===== src/rtl/key_debouncer.sv =====
`default_nettype none
// ============================================================================
// key_debouncer : synchronizes and debounces an active-low push-button into
//                 a clean level, a one-cycle press strobe and a press toggle.
// Revision      : 1.0
// ============================================================================
module key_debouncer #(
    parameter  int DEBOUNCE_CYCLES = 1000000,
    localparam int CNT_W           = $clog2(DEBOUNCE_CYCLES + 1)
) (
    input  logic iCLK,
    input  logic iRST_n,
    input  logic iKEY_n,
    output logic oLEVEL,
    output logic oPULSE,
    output logic oTOGGLE
);

    localparam logic [CNT_W-1:0] CNT_LAST = CNT_W'(DEBOUNCE_CYCLES - 1);

    typedef enum logic [1:0] {
        RELEASED      = 2'd0,
        CHECK_PRESS   = 2'd1,
        PRESSED       = 2'd2,
        CHECK_RELEASE = 2'd3
    } state_t;

    state_t           state;
    state_t           state_nxt;
    logic [CNT_W-1:0] cnt;
    logic [CNT_W-1:0] cnt_nxt;
    logic             sync_meta;
    logic             sync_key;
    logic             key_pressed;
    logic             level_nxt;
    logic             pulse_nxt;
    logic             toggle_nxt;

    // Synchronizer flops idle at 1 so a key held through reset looks like a new press.
    always_ff @(posedge iCLK or negedge iRST_n) begin
        if (!iRST_n) begin
            sync_meta <= 1'b1;
            sync_key  <= 1'b1;
        end else begin
            sync_meta <= iKEY_n;
            sync_key  <= sync_meta;
        end
    end

    assign key_pressed = ~sync_key;

    always_ff @(posedge iCLK or negedge iRST_n) begin
        if (!iRST_n) begin
            state   <= RELEASED;
            cnt     <= '0;
            oLEVEL  <= 1'b0;
            oPULSE  <= 1'b0;
            oTOGGLE <= 1'b0;
        end else begin
            state   <= state_nxt;
            cnt     <= cnt_nxt;
            oLEVEL  <= level_nxt;
            oPULSE  <= pulse_nxt;
            oTOGGLE <= toggle_nxt;
        end
    end

    always_comb begin
        state_nxt  = state;
        cnt_nxt    = cnt;
        level_nxt  = oLEVEL;
        pulse_nxt  = 1'b0;
        toggle_nxt = oTOGGLE;
        case (state)
            RELEASED: begin
                if (key_pressed) begin
                    state_nxt = CHECK_PRESS;
                    cnt_nxt   = '0;
                end
            end
            CHECK_PRESS: begin
                if (!key_pressed) begin
                    state_nxt = RELEASED;
                    cnt_nxt   = '0;
                end else if (cnt == CNT_LAST) begin
                    state_nxt  = PRESSED;
                    cnt_nxt    = '0;
                    level_nxt  = 1'b1;
                    pulse_nxt  = 1'b1;
                    toggle_nxt = ~oTOGGLE;
                end else begin
                    cnt_nxt = cnt + 1'b1;
                end
            end
            PRESSED: begin
                if (!key_pressed) begin
                    state_nxt = CHECK_RELEASE;
                    cnt_nxt   = '0;
                end
            end
            CHECK_RELEASE: begin
                // Bouncing back to pressed re-enters PRESSED silently: no strobe.
                if (key_pressed) begin
                    state_nxt = PRESSED;
                    cnt_nxt   = '0;
                end else if (cnt == CNT_LAST) begin
                    state_nxt = RELEASED;
                    cnt_nxt   = '0;
                    level_nxt = 1'b0;
                end else begin
                    cnt_nxt = cnt + 1'b1;
                end
            end
            default: begin
                state_nxt = RELEASED;
                cnt_nxt   = '0;
            end
        endcase
    end

endmodule
`default_nettype wire

===== config.mk =====
export PLATFORM = ihp-sg13g2
export DESIGN_NAME = key_debouncer
export DESIGN_NICKNAME = d
export VERILOG_FILES = /design/src/rtl/key_debouncer.sv
export SDC_FILE = /design/constraint.sdc
export NUM_CORES = 1
export LEC_CHECK = 0
export ABC_AREA = 1
export BUFFER_PORTS_ARGS = -buffer_cell sg13g2_buf_2
export CAP_MARGIN = 20
export CORE_UTILIZATION = 53
export DETAILED_ROUTE_END_ITERATION = 7
export GPL_TIMING_DRIVEN = 0
export PLACE_DENSITY_LB_ADDON = 0.25
export SYNTH_ARGS = -nofsm -noshare
export SYNTH_HDL_FRONTEND = slang
export SYNTH_SLANG_ARGS = --single-unit

===== constraint.sdc =====
create_clock -name iCLK -period 1.9 [get_ports iCLK]
set_clock_uncertainty 0.2 [all_clocks]
set_input_delay 0 -clock iCLK [delete_from_list [all_inputs] [get_ports iCLK]]
set_output_delay 0 -clock iCLK [all_outputs]
set_load 0.01 [all_outputs]

==> results of run 1 <==
cell usage after synthesis:
master | number | area share [%]
a21o_1 | 1 | 0.53
a21oi_1 | 7 | 2.7
buf_1 | 2 | 0.61
dfrbpq_1 | 27 | 56
inv_1 | 33 | 7.5
inv_2 | 1 | 0.30
nand2_1 | 18 | 5.5
nand2_2 | 2 | 0.91
nand2b_1 | 1 | 0.38
nand3_1 | 11 | 4.2
nand4_1 | 2 | 0.91
nor2_1 | 15 | 4.6
nor2_2 | 1 | 0.46
nor2b_1 | 1 | 0.38
nor2b_2 | 1 | 0.53
nor3_1 | 5 | 1.9
nor3_2 | 4 | 2.7
nor4_1 | 3 | 1.4
nor4_2 | 1 | 0.91
o21ai_1 | 18 | 6.9
xnor2_1 | 1 | 0.61
xor2_1 | 1 | 0.61
what timing repair did:
item,in CTS,in global routing
setup endpoints to repair,5,15
setup buffers,38,8
hold buffers,2,0
resized for setup,6,8
hold endpoints to repair,12,0
pin swaps,8,10
final timing paths:
check / from / to
worst max-delay path: cnt[1] / cnt[18]
worst min-delay path: sync_meta / sync_key
worst max register to register: cnt[1] / cnt[18]
worst min register to register: sync_meta / sync_key
max in group asynchronous: iRST_n / cnt[6]
min in group asynchronous: iRST_n / oTOGGLE
stage by stage:
| stage | cells | utilization [%] |
|---|---|---|
| 6_report | 210 | 66.31 |
| 5_1_grt | 210 | 66.31 |
| 4_1_cts | 213 | 66.36 |
| 3_5_place_dp | 167 | 57.64 |
| 3_3_place_gp | 161 | 56.62 |
| 2_1_floorplan | 156 | - |
area by class of cell:
class,instances,area [um^2]
plain buffers,2,14.52
fillers,215,1444
clock inverters,1,5.443
inverters,34,190.5
multi-input cells,93,881.8
flip-flops and latches,27,1326
clock buffers,5,45.36
repair buffers,48,379.2
power groups by stage:
stage | combinational (mW) | sequential, mW | clock (mW)
after CTS | 0.0344 | 0.766 | 0.173
after floorplan | 0.0144 | 0.783 | 0
after global placement | 0.0265 | 0.783 | 0
after detailed placement | 0.0309 | 0.783 | 0
final | 0.0352 | 0.768 | 0.163
after global routing | 0.0396 | 0.765 | 0.194
worst max-delay path: stages, from the launching register on:
cell	delay [ps]
dfrbpq_2	210
nand2_2	60
nor3_2	90
nand4_1	160
nor3_2	120
nand3_1	150
nor3_2	110
nand3_1	100
buf_1	110
nor4_2	190
inv_2	60
nor2b_2	60
nor2_1	50
nor2_2	40
layout by cell type, fill, tap and decap left out, drive strengths merged:
master and n:
a21oi 7, buf 53, nor2 16, nor2b 2, xor2 1, nor3 9
nand2b 1, dlygate4sd3 2, dfrbpq 27, nor4 4, o21ai 18, inv 35
nand3 11, xnor2 1, a21o 1, nand2 20, nand4 2
flip-flops by register name (all words and copies together) (netlist names):
register / count
oLEVEL: 1
oPULSE: 1
sync_meta: 1
oTOGGLE: 1
cnt: 20
sync_key: 1
state: 2
per-layer routing:
metal / wire [um] / global-route usage, %
Metal2: 2328 / 17.91
Metal3: 1473 / 8.016
Metal5: 29 / 0
Metal4: 427 / 0.7501
kinds of logic (layout without fill, tap and decap cells):
group | Yosys count | count (layout) | share of synthesized area (%)
and+or+nand+nor | 65 | 65 | 24.75
buffers and inverters | 36 | 90 | 8.454
DFF | 27 | 27 | 55.52
xor gates and xnor gates | 2 | 2 | 1.219
AOI/OAI and AO/OA | 26 | 26 | 10.05
==> metrics.md, run 1 <==
| Metric | Value |
|---|---|
| Crit share post-route | `96.56%` |
| Max_cap viols | `0` |
| LEAKAGE | `102.6 nW` |
| Die area | `10410 um^2` |
| Mean Syn Cell Area | `15.27 um^2` |
| Register bit count reported by yosys | `27` |
| Worst-Skew Late Latency | `210 ps` |
| CTS tree | `built` |
| Critical path fanouts, max | `4` |
| PwrDens | `339.8 nW/um^2` |
| Boundary Pins | `6` |
| Final setup violation count | `0` |
| WP data arrival | `1730 ps` |
| Status | `finished, final reports clean` |
| Total Power | `0.9661 mW` |
| Rows | `17` |
| Maximum VDD drop | `2.838 mV` |
| Hold Vio Cnt, Final | `0` |
| Sw frac | `14.00%` |
| Hold path depth | `0` |
| Post-Synthesis Cells | `156` |
| Antenna diodes | `0` |
| Fmax | `0.5451 GHz` |
| Worst setup SP type | `register` |
| Reg-to-reg slack, setup | `70 ps` |
| Remaining design rule violation count | `0` |
| CTS Buf Count | `5` |
| Dpl ws | `-218.2 ps` |
| Drt total wl | `4259 um` |
| Gate power share | `3.6%` |
| Hold Crit Class | `reg -> reg` |
| Mapped cell area | `2382 um^2` |
| Die W | `102.0 um` |
| IO buf count | `5` |
| Slew @ Worst Pin | `246.5 ps` |
| Post-DP HPWL | `2626 um` |
| Clk root buf | `buf_2` |
| First-pass GRT wire length | `7243 um` |
| Largest net degree at the start of global routing | `9` |
| Clk buf depth | `2` |
| Tap cell count | `0` |
| Clk network pwr share | `16.9%` |
| Synthesized net count | `159` |
| Antenna violations before repair | `0` |
| Drt first pass iters | `4` |
| Max-slew violation count | `0` |
| H-tree levels | `2` |
| Fin Setup TNS | `0 ps` |
| Share of cells above drive strength 1 | `15.24%` |
| Power Internal | `0.8308 mW` |
| Avg WL per Cell | `20.28 um` |
| Area of placed instances | `2471 um^2` |
| Clock Pin Slew Worst Setup and Hold Paths | `80 ps` |
| Pins over their fanout limit | `0` |
| Core footprint | `4287 um^2` |
| First DRT Iteration DRCs | `139` |
| R2R cell count | `13` |
| Minimum clock period | `1835 ps` |
| Total number of yosys warnings | `1` |
| NumNets Final | `214` |
| Req. time, crit path | `1790 ps` |
| Cell variety after synth | `22` |
| GRT Total Usage | `6.285%` |
| CP Capture Type | `register` |
| CP Class | `reg -> reg` |
| Sw power | `0.1352 mW` |
| GPL Wtd Cong | `0.4656` |
| Antenna-violating nets left | `0` |
| RSZ-0062 raised after global routing | `yes` |
| Initial Util | `55.56%` |
| Reg power frac | `79.5%` |
| Seq/Total Area, Yosys | `55.52%` |
| Via density | `5.762` |
| Synth-to-layout area growth | `19.34%` |
| Routed via count | `1210` |
| Clk sinks | `27` |
| GR Overflow Total | `0` |
| Relative slew margins | `90.17%` |
| Hold_ws | `4.339 ps` |
| Design Area, Final | `2843 um^2` |
| Chip height | `102.0 um` |
| Final worst setup slack | `65.35 ps` |
| Vias in the first global route | `1244` |
(Power assumes the default switching activity.)
==> run 2: changes to the inputs <==
CORE_AREA = 18 18 81 84   (was unset)
CORE_UTILIZATION = unset   (was 53)
DIE_AREA = 0 0 99 102   (was unset)
clock period = 2.35 ns   (was 1.9 ns; I/O delays follow)
==> metrics.md, run 2 (synthesis results as in run 1) <==
| Metric | Value |
|---|---|
| Clk sinks | `27` |
| Die W | `99 um` |
| Drt total wl | `3518 um` |
| Minimum clock period | `2084 ps` |
| Via density | `5.977` |
| WP data arrival | `1970 ps` |
| Fmax | `0.4799 GHz` |
| Final setup violation count | `0` |
| CP Capture Type | `register` |
| R2R cell count | `13` |
| Share of cells above drive strength 1 | `11.86%` |
| Synth-to-layout area growth | `7.921%` |
| Initial Util | `59.41%` |
| Largest net degree at the start of global routing | `9` |
| Hold Vio Cnt, Final | `0` |
| LEAKAGE | `100.1 nW` |
| CTS Buf Count | `5` |
| Crit share post-route | `88.66%` |
| Routed via count | `1058` |
| Design Area, Final | `2571 um^2` |
| Worst r2r src | `cnt[1]` |
| Post-CTS Resized | `0` |
| Reg-to-reg slack, setup | `270 ps` |
| Total Power | `0.7807 mW` |
| GRT Total Usage | `5.632%` |
| GPL Wtd Cong | `0.4638` |
| RSZ-0062 raised after global routing | `no` |
| H-tree levels | `2` |
| NumNets Final | `181` |
| Largest register by flop count | `cnt` |
| Chip height | `102 um` |
| Hold Crit Class | `reg -> reg` |
| Critical path fanouts, max | `5` |
| Req. time, crit path | `2240 ps` |
| Rows | `17` |
| Antenna diodes | `0` |
| Antenna-violating nets left | `0` |
| Die area | `10100 um^2` |
| First-pass GRT wire length | `6264 um` |
| GR Overflow Total | `0` |
| Relative slew margins | `90.82%` |
| Drt first pass iters | `4` |
| Pins over their fanout limit | `0` |
| Remaining design rule violation count | `0` |
| Avg WL per Cell | `19.88 um` |
| Max_cap viols | `0` |
| Slew @ Worst Pin | `230.2 ps` |
| Clk root buf | `buf_2` |
| Boundary Pins | `6` |
| Commonest non-fill, non-tap cell in the layout | `inv_1` |
| First DRT Iteration DRCs | `89` |
| Status | `finished, final reports clean` |
| CTS tree | `built` |
| Fin util | `64.12%` |
| Post-DP HPWL | `2668 um` |
| Worst setup SP type | `register` |
| CP Launch Point | `cnt[1]` |
| Hold_ws | `12.03 ps` |
| Max-slew violation count | `0` |
| Antenna violations before repair | `0` |
| Clock Pin Slew Worst Setup and Hold Paths | `80 ps` |
| IO buf count | `5` |
| Fin Setup TNS | `0 ps` |
| PwrDens | `303.6 nW/um^2` |
| Min-delay src | `sync_meta` |
| Max reg flops | `20` |
| Core footprint | `4010 um^2` |
| Largest registers | `cnt (20), state (2)` |
| Worst R2R End | `cnt[18]` |
| Maximum VDD drop | `2.231 mV` |
| CP Class | `reg -> reg` |
| CP endpoint | `cnt[18]` |
| Area of placed instances | `2471 um^2` |
| Tap cell count | `0` |
| Vias in the first global route | `1089` |
| Commonest cells after routing, fill and taps aside | `inv_1, dfrbpq_1, nand2_1, o21ai_1, nor2_1` |
| Clk buf depth | `2` |
| Worst-Skew Late Latency | `210 ps` |
-- run 2: routing by layer --
metal	vias to the layer above	wire, um	track usage [%]
Metal4	0	156	0.1881
Metal1	565	-	-
Metal5	-	0	0
Metal3	26	1436	7.990
Metal2	467	1925	15.09
-- run 2: repair_timing --
item | in CTS | in global routing
endpoints found under the hold margin | 5 | 0
hold buffers | 2 | 0
setup buffers | 0 | 2
endpoints found under the setup margin | 0 | 3
-- run 2: worst min path at each step --
stage                end  depth (start not counted)
3_3_place_gp   sync_meta                          2
2_1_floorplan  sync_meta                          1
3_5_place_dp   sync_meta                          2
6_report        sync_key                          0
4_1_cts         sync_key                          0
5_1_grt         sync_key                          0
-- run 2: power breakdown --
group | switching [mW] | internal, mW | total (mW)
Sequential | 0.00185 | 0.618 | 0.620
Clock | 0.0896 | 0.0441 | 0.134
Combinational | 0.0192 | 0.00768 | 0.0268
Total | 0.111 | 0.670 | 0.781
-- run 2: cell type report --
class / instances / area [um^2]
Clock inverter: 1 / 5.443
Clock buffer: 5 / 45.36
Sequential cell: 27 / 1323
Multi-Input combinational cell: 93 / 858.2
Fill cell: 204 / 1439
Timing Repair Buffer: 15 / 137.9
Buffer: 2 / 14.52
Inverter: 34 / 186.9
-- run 2: stage by stage --
| stage | cells | worst slack (ps) |
|---|---|---|
| final | 177 | 266.4 |
| after global routing | 177 | 46.43 |
| after CTS | 175 | 224.3 |
| after detailed placement | 167 | 265.8 |
| after global placement | 161 | 282.7 |
| after floorplan | 156 | 517.2 |
-- run 2: worst max-delay path, cell delays in order (launching register included) --
cell      delay [ps]
dfrbpq_1         220
nand2_2           90
nor3_2           110
nand4_1          120
buf_2            120
nor3_2           100
nand3_1          190
nor3_2           140
nand3_1          240
nor4_2           230
inv_2             60
nor2b_2           60
nor2_1            50
nor2_2            40
